The PDK used here is IHP SG13G2 with a modified .lib file: the timing, capacitance and power values were changed, while the .lef, .gds and wire RC files are unchanged. All results below are for the modified .lib, and differ from what the original PDK gives.

**src/rtl/mux_l2_pkg.sv**
```systemverilog
// mux_l2_pkg
// Shared definitions for the layer-2 2:1 byte multiplexer path.
// Contents:
//   DEFAULT_DATA_W     - default word width of each lane
//   DEFAULT_FIFO_DEPTH - default entries per lane FIFO (power of two, >= 2)
//   lane_e             - lane identifiers LANE0 / LANE1
//   arb_state_e        - arbiter states LAST0 / LAST1 (lane granted most recently)
package mux_l2_pkg;

  localparam int DEFAULT_DATA_W     = 8;
  localparam int DEFAULT_FIFO_DEPTH = 4;

  typedef enum logic {
    LANE0 = 1'b0,
    LANE1 = 1'b1
  } lane_e;

  typedef enum logic {
    LAST0 = 1'b0,
    LAST1 = 1'b1
  } arb_state_e;

endpackage

```
**src/rtl/fifo_sync_l2.sv**
```systemverilog
// fifo_sync_l2
// Single-clock FIFO used as the per-lane buffer of the layer-2 multiplexer.
// The head word is presented combinationally on dout, so a pop consumes the
// word that is visible in the cycle before the edge.
// Ports:
//   clk     - clock, all updates on the rising edge
//   reset_L - asynchronous active-low reset, empties the FIFO
//   push    - write din on this edge (caller only pushes when not full or popping)
//   pop     - drop the head word on this edge (caller only pops when not empty)
//   din     - word to write
//   dout    - current head word
//   count   - number of stored words, 0..DEPTH
//   full    - count == DEPTH
//   empty   - count == 0
module fifo_sync_l2 #(
  parameter int DATA_W = 8,
  parameter int DEPTH  = 4
) (
  input  logic                     clk,
  input  logic                     reset_L,
  input  logic                     push,
  input  logic                     pop,
  input  logic [DATA_W-1:0]        din,
  output logic [DATA_W-1:0]        dout,
  output logic [$clog2(DEPTH):0]   count,
  output logic                     full,
  output logic                     empty
);

  localparam int AW = $clog2(DEPTH);
  localparam logic [AW:0] FULL_CNT = DEPTH[AW:0];

  logic [DATA_W-1:0] mem [DEPTH];
  logic [AW-1:0]     wr_ptr;
  logic [AW-1:0]     rd_ptr;

  // Pointers wrap naturally because DEPTH is a power of two. A simultaneous
  // push and pop leaves the count unchanged, which is also how a full FIFO
  // accepts a new word on the edge its head leaves.
  always_ff @(posedge clk or negedge reset_L) begin
    if (!reset_L) begin
      wr_ptr <= '0;
      rd_ptr <= '0;
      count  <= '0;
    end else begin
      if (push) wr_ptr <= wr_ptr + 1'b1;
      if (pop)  rd_ptr <= rd_ptr + 1'b1;
      case ({push, pop})
        2'b10:   count <= count + 1'b1;
        2'b01:   count <= count - 1'b1;
        default: count <= count;
      endcase
    end
  end

  // Storage needs no reset: a word is only ever read after it was written.
  // When full and popping, the write slot equals the read slot, but the old
  // head has already been read out combinationally before the edge.
  always_ff @(posedge clk) begin
    if (push) mem[wr_ptr] <= din;
  end

  assign dout  = mem[rd_ptr];
  assign full  = (count == FULL_CNT);
  assign empty = (count == '0);

endmodule

```
**src/rtl/arb_rr_mux_l2.sv**
```systemverilog
// arb_rr_mux_l2
// Two-lane round-robin arbiter and sequencer for the layer-2 2:1 byte
// multiplexer. Each lane is buffered in its own FIFO; every cycle with
// ready_out high one non-empty lane is granted and its head word is
// registered onto dataout_muxL2. When both lanes request, the lane not
// granted last time wins, so contended lanes strictly alternate.
// Ports:
//   clk, reset_L                  - clock, asynchronous active-low reset
//   valid0, data_in0_muxL2        - lane 0 input word and qualifier
//   valid1, data_in1_muxL2        - lane 1 input word and qualifier
//   ready_out                     - downstream accepts a word this cycle
//   full0, full1                  - lane FIFO holds FIFO_DEPTH words
//   ovf0, ovf1                    - sticky: a word was dropped on that lane
//   selectorL2                    - lane that sourced dataout_muxL2
//   validout                      - dataout_muxL2 carries a new word
//   dataout_muxL2                 - arbitrated word
module arb_rr_mux_l2
  import mux_l2_pkg::*;
#(
  parameter int DATA_W     = DEFAULT_DATA_W,
  parameter int FIFO_DEPTH = DEFAULT_FIFO_DEPTH
) (
  input  logic              clk,
  input  logic              reset_L,
  input  logic              valid0,
  input  logic [DATA_W-1:0] data_in0_muxL2,
  input  logic              valid1,
  input  logic [DATA_W-1:0] data_in1_muxL2,
  input  logic              ready_out,
  output logic              full0,
  output logic              full1,
  output logic              ovf0,
  output logic              ovf1,
  output logic              selectorL2,
  output logic              validout,
  output logic [DATA_W-1:0] dataout_muxL2
);

  localparam int CW = $clog2(FIFO_DEPTH) + 1;
  localparam logic [CW-1:0] FULL_CNT = FIFO_DEPTH[CW-1:0];

  logic [DATA_W-1:0] head0, head1;
  logic [CW-1:0]     count0, count1;
  logic              fifo_full0, fifo_full1;
  logic              empty0, empty1;
  logic              push0, push1;
  logic              pop0, pop1;

  arb_state_e state, state_next;
  logic       grant_valid;
  lane_e      grant_lane;

  fifo_sync_l2 #(.DATA_W(DATA_W), .DEPTH(FIFO_DEPTH)) u_fifo0 (
    .clk    (clk),
    .reset_L(reset_L),
    .push   (push0),
    .pop    (pop0),
    .din    (data_in0_muxL2),
    .dout   (head0),
    .count  (count0),
    .full   (fifo_full0),
    .empty  (empty0)
  );

  fifo_sync_l2 #(.DATA_W(DATA_W), .DEPTH(FIFO_DEPTH)) u_fifo1 (
    .clk    (clk),
    .reset_L(reset_L),
    .push   (push1),
    .pop    (pop1),
    .din    (data_in1_muxL2),
    .dout   (head1),
    .count  (count1),
    .full   (fifo_full1),
    .empty  (empty1)
  );

  // Arbiter state register; LAST1 out of reset so lane 0 wins the first
  // contested grant.
  always_ff @(posedge clk or negedge reset_L) begin
    if (!reset_L) state <= LAST1;
    else          state <= state_next;
  end

  // Grant decision. Requests come only from words already stored, so a word
  // arriving this cycle cannot be granted before the next edge.
  always_comb begin
    grant_valid = 1'b0;
    grant_lane  = LANE0;
    state_next  = state;
    if (ready_out) begin
      if (!empty0 && !empty1) begin
        grant_valid = 1'b1;
        grant_lane  = (state == LAST0) ? LANE1 : LANE0;
      end else if (!empty0) begin
        grant_valid = 1'b1;
        grant_lane  = LANE0;
      end else if (!empty1) begin
        grant_valid = 1'b1;
        grant_lane  = LANE1;
      end
    end
    if (grant_valid) state_next = (grant_lane == LANE1) ? LAST1 : LAST0;
  end

  // A full lane still accepts a word on the edge its head is popped.
  assign pop0  = grant_valid && (grant_lane == LANE0);
  assign pop1  = grant_valid && (grant_lane == LANE1);
  assign push0 = valid0 && (!fifo_full0 || pop0);
  assign push1 = valid1 && (!fifo_full1 || pop1);

  assign full0 = (count0 == FULL_CNT);
  assign full1 = (count1 == FULL_CNT);

  // Output registers: data and selector hold their last value when nothing
  // is granted, only validout drops.
  always_ff @(posedge clk or negedge reset_L) begin
    if (!reset_L) begin
      validout      <= 1'b0;
      selectorL2    <= 1'b0;
      dataout_muxL2 <= '0;
    end else begin
      validout <= grant_valid;
      if (grant_valid) begin
        selectorL2    <= grant_lane;
        dataout_muxL2 <= (grant_lane == LANE1) ? head1 : head0;
      end
    end
  end

  // Overflow flags are sticky until reset.
  always_ff @(posedge clk or negedge reset_L) begin
    if (!reset_L) begin
      ovf0 <= 1'b0;
      ovf1 <= 1'b0;
    end else begin
      if (valid0 && !push0) ovf0 <= 1'b1;
      if (valid1 && !push1) ovf1 <= 1'b1;
    end
  end

endmodule

```
**config.mk**
```make
export PLATFORM = ihp-sg13g2
export DESIGN_NAME = arb_rr_mux_l2
export DESIGN_NICKNAME = d
export VERILOG_FILES = /design/src/rtl/mux_l2_pkg.sv /design/src/rtl/fifo_sync_l2.sv /design/src/rtl/arb_rr_mux_l2.sv
export SDC_FILE = /design/constraint.sdc
export NUM_CORES = 1
export LEC_CHECK = 0
export BUFFER_PORTS_ARGS = -buffer_cell sg13g2_buf_2
export CORE_MARGIN = 20
export CORE_UTILIZATION = 39
export DETAILED_ROUTE_END_ITERATION = 16
export LIB_FILES = /design/modified/sg13g2_stdcell_typ_1p20V_25C.lib
export PLACE_DENSITY_LB_ADDON = 0.08
export SYNTH_ARGS = -nofsm -noshare
export SYNTH_HDL_FRONTEND = slang
export SYNTH_SLANG_ARGS = --single-unit
```
**constraint.sdc**
```tcl
create_clock -name clk -period 2.1 [get_ports clk]
set_clock_uncertainty 0.2 [all_clocks]
set_input_delay 0.42 -clock clk [delete_from_list [all_inputs] [get_ports clk]]
set_output_delay 0.42 -clock clk [all_outputs]
set_load 0.005 [all_outputs]
```
**ihp-sg13g2_excerpts/config.mk**
```make
# Some lines of ihp-sg13g2/config.mk
# The design's config.mk overrides what is set with ?=.
export DONT_USE_CELLS += \
sg13g2_lgcp_1 \
sg13g2_sighold \
sg13g2_slgcp_1 \
sg13g2_dfrbp_2
export IO_PLACER_V ?= Metal2
export IO_PLACER_H ?= Metal3
export MIN_ROUTING_LAYER    ?= Metal2
export MAX_ROUTING_LAYER    ?= Metal5
```
**ihp-sg13g2_excerpts/tech.lef**
```lef
# Some lines of ihp-sg13g2/lef/sg13g2_tech.lef
LAYER Metal2
  TYPE ROUTING ;
  DIRECTION VERTICAL ;
  PITCH 0.48 ;
  WIDTH 0.20 ;
END Metal2
LAYER Metal3
  TYPE ROUTING ;
  DIRECTION HORIZONTAL ;
  PITCH 0.42 ;
  WIDTH 0.20 ;
END Metal3
LAYER Metal4
  TYPE ROUTING ;
  DIRECTION VERTICAL ;
  PITCH 0.48 ;
  WIDTH 0.20 ;
END Metal4
LAYER Metal5
  TYPE ROUTING ;
  DIRECTION HORIZONTAL ;
  PITCH 0.42 ;
  WIDTH 0.20 ;
END Metal5
# Some lines of ihp-sg13g2/lef/sg13g2_stdcell.lef
SITE CoreSite
  CLASS CORE ;
  SIZE 0.48 BY 3.78 ;
END CoreSite
```
**ihp-sg13g2_excerpts/setRC.tcl**
```tcl
# Some lines of ihp-sg13g2/setRC.tcl
# kohm/um and pF/um, for estimates until the routed wires are extracted.
set_layer_rc -layer Metal2 -resistance 2.53519E-03 -capacitance 1.69121E-04
set_layer_rc -layer Metal3 -resistance 1.54329E-03 -capacitance 1.82832E-04
set_layer_rc -layer Metal4 -resistance 6.31424E-04 -capacitance 1.66454E-04
set_layer_rc -layer Metal5 -resistance 6.84051E-04 -capacitance 8.57431E-05
set_wire_rc -signal -resistance 2.07259E-03 -capacitance 1.73072E-04
set_wire_rc -clock -resistance 2.48603E-03 -capacitance 1.44812E-04
```
**ihp-sg13g2_excerpts/modified/cells.lib**
```liberty
/* Modified .lib (not the original IHP SG13G2 values) */
/* An excerpt, not the whole library; the values are the modified ones that the flow read. Cells:
   for some kinds of gate, the type with the most instances after synthesis. Some cells of the worst
   setup path after layout are included. Some of that path's arcs have their delay table, with only
   the index points near the path's slews and loads. Of an arc's conditions, only those that set its
   delay on the path are kept. The other tables are samples, cut to their first index points.
   Everything else is left out. */
/* /design/modified/sg13g2_stdcell_typ_1p20V_25C.lib (modified) */
library (sg13g2_stdcell_typ_1p20V_25C) {
  delay_model : table_lookup;
  capacitive_load_unit (1,pf);
  leakage_power_unit : "1pW";
  time_unit : "1ns";
  voltage_unit : "1V";
  nom_voltage : 1.2;
  power_lut_template (POWER_7x7ds1) {
    variable_1 : input_transition_time;
    variable_2 : total_output_net_capacitance;
  }
  lu_table_template (TIMING_DELAY_7x7ds1) {
    variable_1 : input_net_transition;
    variable_2 : total_output_net_capacitance;
  }
  power_lut_template (passive_POWER_7x1ds1) {
    variable_1 : input_transition_time;
  }
  cell (sg13g2_a221oi_1) {
    area : 14.5152;
    pin (Y) {
      direction : "output";
      function : "!((A1*A2)+(B1*B2)+C1)";
      timing () {
        related_pin : "A2";
        timing_sense : negative_unate;
        timing_type : combinational;
        when : "(A1 * B1 * !B2 * !C1)";
        cell_rise (TIMING_DELAY_7x7ds1) {
          index_1 ("0.0966, 0.174, 0.3294");
          index_2 ("0.001, 0.0234");
          values ( \
            "0.196532, 0.46174", \
            "0.223674, 0.492653", \
            "0.2643, 0.548511" \
          );
        }
      }
      timing () {
        related_pin : "B1";
        timing_sense : negative_unate;
        timing_type : combinational;
        when : "(A1 * !A2 * B2 * !C1)";
        cell_fall (TIMING_DELAY_7x7ds1) {
          index_1 ("0.0186, 0.0966");
          index_2 ("0.001, 0.0234");
          values ( \
            "0.0603223, 0.185517", \
            "0.10195, 0.241384" \
          );
        }
      }
    }
    pin (A1) {
      direction : "input";
      capacitance : 0.00299622;
    }
    pin (A2) {
      direction : "input";
      capacitance : 0.00303249;
    }
    pin (B1) {
      direction : "input";
      capacitance : 0.00295378;
    }
    pin (B2) {
      direction : "input";
      capacitance : 0.0030508;
    }
    pin (C1) {
      direction : "input";
      capacitance : 0.00288446;
    }
  }
  cell (sg13g2_a22oi_1) {
    area : 10.8486;
    cell_leakage_power : 51.3801;
    pin (Y) {
      direction : "output";
      function : "!((A1*A2)+(B1*B2))";
    }
    pin (A1) {
      direction : "input";
      capacitance : 0.00313465;
    }
    pin (A2) {
      direction : "input";
      capacitance : 0.00312665;
    }
    pin (B1) {
      direction : "input";
      capacitance : 0.00306825;
    }
    pin (B2) {
      direction : "input";
      capacitance : 0.00304554;
    }
  }
  cell (sg13g2_and2_1) {
    area : 9.072;
    cell_leakage_power : 56.4201;
    pin (X) {
      direction : "output";
      function : "(A*B)";
      timing () {
        related_pin : "A";
        timing_sense : positive_unate;
        timing_type : combinational;
        cell_rise (TIMING_DELAY_7x7ds1) {
          index_1 ("0.0186, 0.0966, 0.174");
          index_2 ("0.001, 0.0234, 0.039");
          values ( \
            "0.0755791, 0.153993, 0.203815", \
            "0.112275, 0.191799, 0.241534", \
            "0.136357, 0.216822, 0.266815" \
          );
        }
      }
    }
    pin (A) {
      direction : "input";
      capacitance : 0.00282224;
    }
    pin (B) {
      direction : "input";
      capacitance : 0.00281509;
    }
  }
  cell (sg13g2_buf_1) {
    area : 7.2576;
    cell_leakage_power : 81.6346;
    pin (X) {
      direction : "output";
      function : "A";
      timing () {
        related_pin : "A";
        timing_sense : positive_unate;
        timing_type : combinational;
        cell_rise (TIMING_DELAY_7x7ds1) {
          index_1 ("0.0966, 0.174");
          index_2 ("0.001, 0.0234, 0.039");
          values ( \
            "0.0763364, 0.13729, 0.177445", \
            "0.095485, 0.157117, 0.197196" \
          );
        }
      }
    }
    pin (A) {
      direction : "input";
      capacitance : 0.00285187;
    }
  }
  cell (sg13g2_dfrbpq_1) {
    area : 48.9888;
    cell_leakage_power : 188.891;
    pin (Q) {
      direction : "output";
      function : "IQ";
      timing () {
        related_pin : "CLK";
        timing_sense : non_unate;
        timing_type : rising_edge;
        cell_fall (TIMING_DELAY_7x7ds1) {
          index_1 ("0.0186, 0.0966");
          index_2 ("0.0234, 0.039, 0.0648");
          values ( \
            "0.225847, 0.263229, 0.324928", \
            "0.266601, 0.304131, 0.365797" \
          );
        }
      }
    }
    pin (CLK) {
      direction : "input";
      capacitance : 0.00376676;
      internal_power () {
        rise_power (passive_POWER_7x1ds1) {
          index_1 ("0.0186, 0.0966, 0.174");
          values ( \
            "0.0121515, 0.0117266, 0.0117556" \
          );
        }
      }
    }
    pin (D) {
      direction : "input";
      capacitance : 0.00193068;
    }
    pin (RESET_B) {
      direction : "input";
      capacitance : 0.00691786;
    }
    ff (IQ,IQN) {
      clear : "RESET_B'";
      clocked_on : "CLK";
      next_state : "D";
    }
  }
  cell (sg13g2_inv_1) {
    area : 5.4432;
    cell_leakage_power : 31.5016;
    pin (Y) {
      direction : "output";
      function : "!(A)";
      timing () {
        related_pin : "A";
        timing_sense : negative_unate;
        timing_type : combinational;
        cell_rise (TIMING_DELAY_7x7ds1) {
          index_1 ("0.0186, 0.0966, 0.174");
          index_2 ("0.001, 0.0234, 0.039");
          values ( \
            "0.0240607, 0.0993294, 0.14992", \
            "0.0466051, 0.149033, 0.20164", \
            "0.0578674, 0.188405, 0.247147" \
          );
        }
      }
    }
    pin (A) {
      direction : "input";
      capacitance : 0.00266673;
    }
  }
  cell (sg13g2_mux2_1) {
    area : 18.144;
    cell_leakage_power : 100.999;
    pin (X) {
      direction : "output";
      function : "(!S*A0)+(S*A1)";
      timing () {
        related_pin : "A0";
        timing_sense : positive_unate;
        timing_type : combinational;
        cell_rise (TIMING_DELAY_7x7ds1) {
          index_1 ("0.0186, 0.0966");
          index_2 ("0.001, 0.0234");
          values ( \
            "0.0878716, 0.166418", \
            "0.127371, 0.206288" \
          );
        }
      }
      internal_power () {
        related_pin : "S";
        rise_power (POWER_7x7ds1) {
          index_1 ("0.0186, 0.0966");
          index_2 ("0.001, 0.0234");
          values ( \
            "0.0106198, 0.0110651", \
            "0.010513, 0.0109357" \
          );
        }
      }
    }
    pin (A0) {
      direction : "input";
      capacitance : 0.00372594;
    }
    pin (A1) {
      direction : "input";
      capacitance : 0.00386538;
    }
    pin (S) {
      direction : "input";
      capacitance : 0.00676742;
    }
  }
  cell (sg13g2_nand2_1) {
    area : 7.2576;
    cell_leakage_power : 30.8733;
    pin (Y) {
      direction : "output";
      function : "!(A*B)";
    }
    pin (A) {
      direction : "input";
      capacitance : 0.00372285;
    }
    pin (B) {
      direction : "input";
      capacitance : 0.00384177;
    }
  }
  cell (sg13g2_nand3b_1) {
    area : 12.7008;
    pin (Y) {
      direction : "output";
      function : "!(!A_N*B*C)";
      timing () {
        related_pin : "A_N";
        timing_sense : positive_unate;
        timing_type : combinational;
        cell_rise (TIMING_DELAY_7x7ds1) {
          index_1 ("0.0186, 0.0966");
          index_2 ("0.001, 0.0234");
          values ( \
            "0.0603987, 0.13145", \
            "0.0971817, 0.168929" \
          );
        }
      }
    }
    pin (A_N) {
      direction : "input";
      capacitance : 0.0028671;
    }
    pin (B) {
      direction : "input";
      capacitance : 0.00383529;
    }
    pin (C) {
      direction : "input";
      capacitance : 0.00385689;
    }
  }
  cell (sg13g2_nor3_1) {
    area : 9.072;
    cell_leakage_power : 41.837;
    pin (Y) {
      direction : "output";
      function : "!(A+B+C)";
      timing () {
        related_pin : "A";
        timing_sense : negative_unate;
        timing_type : combinational;
        cell_rise (TIMING_DELAY_7x7ds1) {
          index_1 ("0.0186, 0.0966");
          index_2 ("0.001, 0.0234");
          values ( \
            "0.0744636, 0.267334", \
            "0.0992698, 0.293894" \
          );
        }
      }
    }
    pin (A) {
      direction : "input";
      capacitance : 0.00301098;
    }
    pin (B) {
      direction : "input";
      capacitance : 0.00302226;
    }
    pin (C) {
      direction : "input";
      capacitance : 0.00289876;
    }
  }
  cell (sg13g2_o21ai_1) {
    area : 9.072;
    cell_leakage_power : 54.4552;
    pin (Y) {
      direction : "output";
      function : "!((A1+A2)*B1)";
      timing () {
        related_pin : "A1";
        timing_sense : negative_unate;
        timing_type : combinational;
        cell_rise (TIMING_DELAY_7x7ds1) {
          index_1 ("0.0186, 0.0966");
          index_2 ("0.001, 0.0234, 0.039");
          values ( \
            "0.0588205, 0.196792, 0.291266", \
            "0.0839065, 0.225308, 0.320031" \
          );
        }
      }
      internal_power () {
        related_pin : "B1";
        rise_power (POWER_7x7ds1) {
          index_1 ("0.0186, 0.0966");
          index_2 ("0.001, 0.0234, 0.039");
          values ( \
            "0.00146722, 0.00191215, 0.00190555", \
            "0.00133435, 0.00170767, 0.00174143" \
          );
        }
      }
    }
    pin (A1) {
      direction : "input";
      capacitance : 0.00360756;
    }
    pin (A2) {
      direction : "input";
      capacitance : 0.00357444;
    }
    pin (B1) {
      direction : "input";
      capacitance : 0.0034343;
    }
  }
  cell (sg13g2_or3_1) {
    area : 12.7008;
    cell_leakage_power : 43.8923;
    pin (X) {
      direction : "output";
      function : "(A+B+C)";
      timing () {
        related_pin : "B";
        timing_sense : positive_unate;
        timing_type : combinational;
        cell_fall (TIMING_DELAY_7x7ds1) {
          index_1 ("0.0966, 0.174");
          index_2 ("0.001, 0.0234, 0.039");
          values ( \
            "0.200028, 0.296355, 0.345311", \
            "0.226776, 0.325128, 0.374406" \
          );
        }
      }
    }
    pin (A) {
      direction : "input";
      capacitance : 0.00306119;
    }
    pin (B) {
      direction : "input";
      capacitance : 0.0029826;
    }
    pin (C) {
      direction : "input";
      capacitance : 0.00283563;
    }
  }
  cell (sg13g2_tiehi) {
    area : 7.2576;
    cell_leakage_power : 26.7104;
    pin (L_HI) {
      direction : "output";
      function : "1";
    }
  }
  cell (sg13g2_xnor2_1) {
    area : 14.5152;
    cell_leakage_power : 126.599;
    pin (Y) {
      direction : "output";
      function : "!(A^B)";
      timing () {
        related_pin : "A";
        timing_sense : non_unate;
        timing_type : combinational;
        cell_rise (TIMING_DELAY_7x7ds1) {
          index_1 ("0.0186, 0.0966, 0.174");
          index_2 ("0.001, 0.0234");
          values ( \
            "0.0603797, 0.206921", \
            "0.090951, 0.242627", \
            "0.109942, 0.273467" \
          );
        }
      }
    }
    pin (A) {
      direction : "input";
      capacitance : 0.00579044;
    }
    pin (B) {
      direction : "input";
      capacitance : 0.00524096;
    }
  }
}
```
Results with the modified .lib:
== Use of the excerpt's cells after synthesis ==
{| class="wikitable"
|+ Instances and area
! library cell !! count !! area (um^2)
|-
| dfrbpq_1 || 91 || 4458.0
|-
| mux2_1 || 66 || 1197.5
|-
| o21ai_1 || 24 || 217.7
|-
| inv_1 || 20 || 108.9
|-
| xnor2_1 || 9 || 130.6
|-
| a22oi_1 || 8 || 86.8
|-
| and2_1 || 7 || 63.5
|-
| nor3_1 || 7 || 63.5
|-
| buf_1 || 7 || 50.8
|-
| nand2_1 || 6 || 43.5
|-
| a221oi_1 || 4 || 58.1
|-
| nand3b_1 || 2 || 25.4
|-
| or3_1 || 2 || 25.4
|-
| tiehi || 1 || 7.3
|-
| other types (15) || 59 || 1057.8
|-
| all cells || 313 || 7594.8
|}

== Slew, load and delay along the final worst setup path ==
Loads are pin plus wire capacitance. Wire resistance can move a delay away from a plain table lookup.

* Path kind: register to register
* Clock arrival at the launching flip-flop: 0.2975 ns

{| class="wikitable"
|+ Arc by arc
! library cell !! pins !! edge in and out !! input wire delay (ns) !! slew at the input (ns) !! output load (pF) !! cell delay (ns)
|-
| dfrbpq_1 || CLK->Q || rise->fall || 0.0000 || 0.0277 || 0.0316 || 0.2500
|-
| or3_1 || B->X || fall->fall || 0.0002 || 0.1104 || 0.0236 || 0.3020
|-
| a221oi_1 || A2->Y || fall->rise || 0.0002 || 0.1195 || 0.0036 || 0.2350
|-
| buf_1 || A->X || rise->rise || 0.0000 || 0.1540 || 0.0331 || 0.1767
|-
| buf_1 || A->X || rise->rise || 0.0002 || 0.1298 || 0.0365 || 0.1790
|-
| buf_1 || A->X || rise->rise || 0.0005 || 0.1420 || 0.0206 || 0.1413
|-
| nand3b_1 || A_N->Y || rise->rise || 0.0001 || 0.0851 || 0.0044 || 0.1026
|-
| a221oi_1 || B1->Y || rise->fall || 0.0000 || 0.0499 || 0.0031 || 0.0891
|}

* Data arrival time: 1.7745 ns
* Data required time: 2.0491 ns
* Path slack: 0.2746 ns

Results with the modified .lib:
==> flow_metrics.tcl <==
set metrics [dict create \
    status "complete, but fails checks" \
    violations "max-fanout violations" \
    grt_use_metal3_pct 9.58 \
    clock_path_buffers 2 \
    crit_type "flip-flop to flip-flop" \
    switchingPower_mw 1.86 \
    die_y_um 180 \
    cts_tree "built" \
    fanout_violations 1 \
    end_kind "flip-flop" \
    synth_area_um2 7600 \
    grt_pass1_vias 2824 \
    antenna_found_initial 0 \
    drive_above_1_share_pct 14.0 \
    grt_pass1_wl_um 19000 \
    wl_per_cell_um 27.3 \
    nWellTaps 0 \
    synth.top_cell.area_share_pct 58.7 \
    gp_congestion 0.486 \
    rsz0062_at_grt "no" \
    yosysTopAreaCell "dfrbpq_1" \
    worstMarginPinSlew_ns 0.363 \
    path_clk_slew_ns 0.03 \
    slew_viol_final 0 \
    drt.antenna.violating_nets 0 \
    dpl.hpwl_um 8890 \
    arrival_ns 1.77 \
    vias 2597 \
    ctsHoldBuffers 0 \
    yosysUniqueCellTypes 29 \
    switching_share_pct 22.5 \
    syn2layout_area_growth_pct 20.9 \
    yosys.cell_count.top_type "dfrbpq_1" \
    tns_ns 0 \
    post-route-period-util_pct 86.9 \
    synth_common_cells "dfrbpq_1, mux2_1, o21ai_1" \
    grt_max_degree 17 \
    seq_power_share_pct 52.7 \
    drc_errors 0 \
    finalWirelength_um 12100 \
    drt_first_pass_iters 4 \
    worst-path-max-fanout 8 \
    startpoint_type "flip-flop" \
    synth-warning-count 1 \
    gr-usage-all-layers_pct 5.41 \
    clock.fmax_ghz 0.548 \
    synth-seq-cells 91 \
    final-hold-violation-count 0 \
    vdd.ir_drop.worst_uv 23400 \
    crit_required_ns 2.05 \
    busiest_layer "Metal2" \
    yosysSeqAreaShare_pct 58.7 \
    fin_util_pct 48.5 \
    synth_cells 313 \
    clkLatencyLatePin_ns 0.30 \
    numCtsBuffers 17 \
    initial_core_util_pct 40.1 \
    clkPwrFrac_pct 22.8 \
    p_int_mw 6.40 \
    yosys-top-cells-area "dfrbpq_1, mux2_1, mux4_1, o21ai_1, xnor2_1" \
    viasPerCell 5.88 \
    fin_area_um2 9180 \
    rows 36 \
    hold_class "flip-flop to flip-flop" \
    ios 35 \
    clock-sinks 91 \
    period_minus_slack_ns 1.83 \
    metal4_usage_pct 0 \
    ys.flop_type "dfrbpq_1" \
    dpl_cell_area_um2 8390 \
    syn_area_per_cell_um2 24.3 \
    portBuffers 34 \
    overflow 0 \
    drt_iter0_markers 118 \
    root_buffer "buf_8" \
    fin_nets 460 \
    cts-htree-levels 4 \
    coreArea_um2 18900 \
    cts_resized 0 \
    fp.dieArea_um2 32200 \
    p_leak_nw 313 \
    p_comb_share_pct 24.5 \
    power.density_nw_per_um2 900 \
    relSlewSlack_pct 85.5 \
    diodes 0 \
    cts_setup_buffers 0 \
    max_cap_violations 0 \
    fp.dieW_um 180 \
    setup_violations 0 \
    grt_use_metal2_pct 12.3 \
]
==> critical path, stage by stage, from the launching register on <==
cell and delay, ns:
dfrbpq_1 0.25, or3_1 0.30, a221oi_1 0.23, buf_1 0.18, buf_1 0.18, buf_1 0.14
nand3b_1 0.10, a221oi_1 0.09
==> through the flow <==
stage               hold WS (ns)  worst slack [ns]  std cells  power, mW
finish                     0.122             0.275        442       8.27
global route               0.132             0.170        442       8.64
CTS                        0.129             0.277        442       8.36
detailed placement         0.121             0.280        420       6.45
global placement           0.111             0.303        420       6.43
floorplan                 0.0997             0.565        376       5.93
==> layout by cell type, fill, tap and decap left out <==
cell type,count
nand3_1,3
tiehi,64
or4_1,1
a22oi_1,8
buf_2,43
o21ai_1,24
nand2_1,6
and2_1,7
or2_1,1
buf_8,1
a21oi_1,8
xnor2_1,9
dfrbpq_1,91
or3_1,2
mux2_1,66
xor2_1,1
nor3_1,7
nor2b_1,3
nor2_1,6
inv_1,20
nand2b_1,1
nand2_2,2
a21o_1,3
nand4_1,4
mux4_1,16
nand3b_1,2
a221oi_1,4
buf_1,23
buf_16,16
==> power by group through the flow <==
| stage | Clock (mW) | Sequential (mW) | Combinational, mW |
|---|---|---|---|
| 2_1_floorplan | 0 | 4.18 | 1.74 |
| 3_3_place_gp | 0 | 4.39 | 2.04 |
| 3_5_place_dp | 0 | 4.39 | 2.05 |
| 4_1_cts | 1.93 | 4.37 | 2.07 |
| 5_1_grt | 1.99 | 4.44 | 2.21 |
| 6_report | 1.89 | 4.35 | 2.03 |
==> final cells by class <==
cell class	instances	area, um^2
clock buffers	22	795
fillers	1060	9760
inverters	20	109
multi-input cells	184	2840
flip-flops and latches	91	4460
tie cells	64	464
repair buffers	61	512
==> metal layers <==
layer,vias up,part of all wire [%],wire [um]
Metal5,-,0,0
Metal4,0,0.96,116
Metal3,25,49,5870
Metal2,1158,50,6060
Metal1,1414,-,-
==> worst paths after layout <==
check | cells after the start | slack, ns | startpoint | end
min reg2reg | 1 | 0.12 | ovf0 | ovf0
max reg2reg | 7 | 0.27 | u_fifo0.count[0] | u_fifo1.count[2]
min in group asynchronous | 1 | 0.20 | reset_L | u_fifo1.wr_ptr[1]
max in group asynchronous | 2 | 1.16 | reset_L | u_fifo0.count[2]
min | 1 | 0.12 | ovf0 | ovf0
max | 7 | 0.27 | u_fifo0.count[0] | u_fifo1.count[2]
==> logic make-up (layout without fill, tap and decap cells) <==
| kind of cell | Yosys count | in the layout | synth area share [%] |
|---|---|---|---|
| compound gates | 47 | 47 | 6.23 |
| mux | 82 | 82 | 23.8 |
| other cells | 1 | 64 | 0.0956 |
| xor+xnor | 10 | 10 | 1.91 |
| buf+inv | 37 | 103 | 3.77 |
| simple gates | 45 | 45 | 5.49 |
| flops | 91 | 91 | 58.7 |
==> registers in the layout (all words and copies together), names as in the netlist, 2 cells and up <==
register,cells
u_fifo1.mem,32
u_fifo0.mem,32
u_fifo1.count,3
u_fifo0.count,3
u_fifo0.wr_ptr,2
u_fifo0.rd_ptr,2
u_fifo1.wr_ptr,2
dataout_muxL2,8
u_fifo1.rd_ptr,2
(Power assumes the default switching activity.)
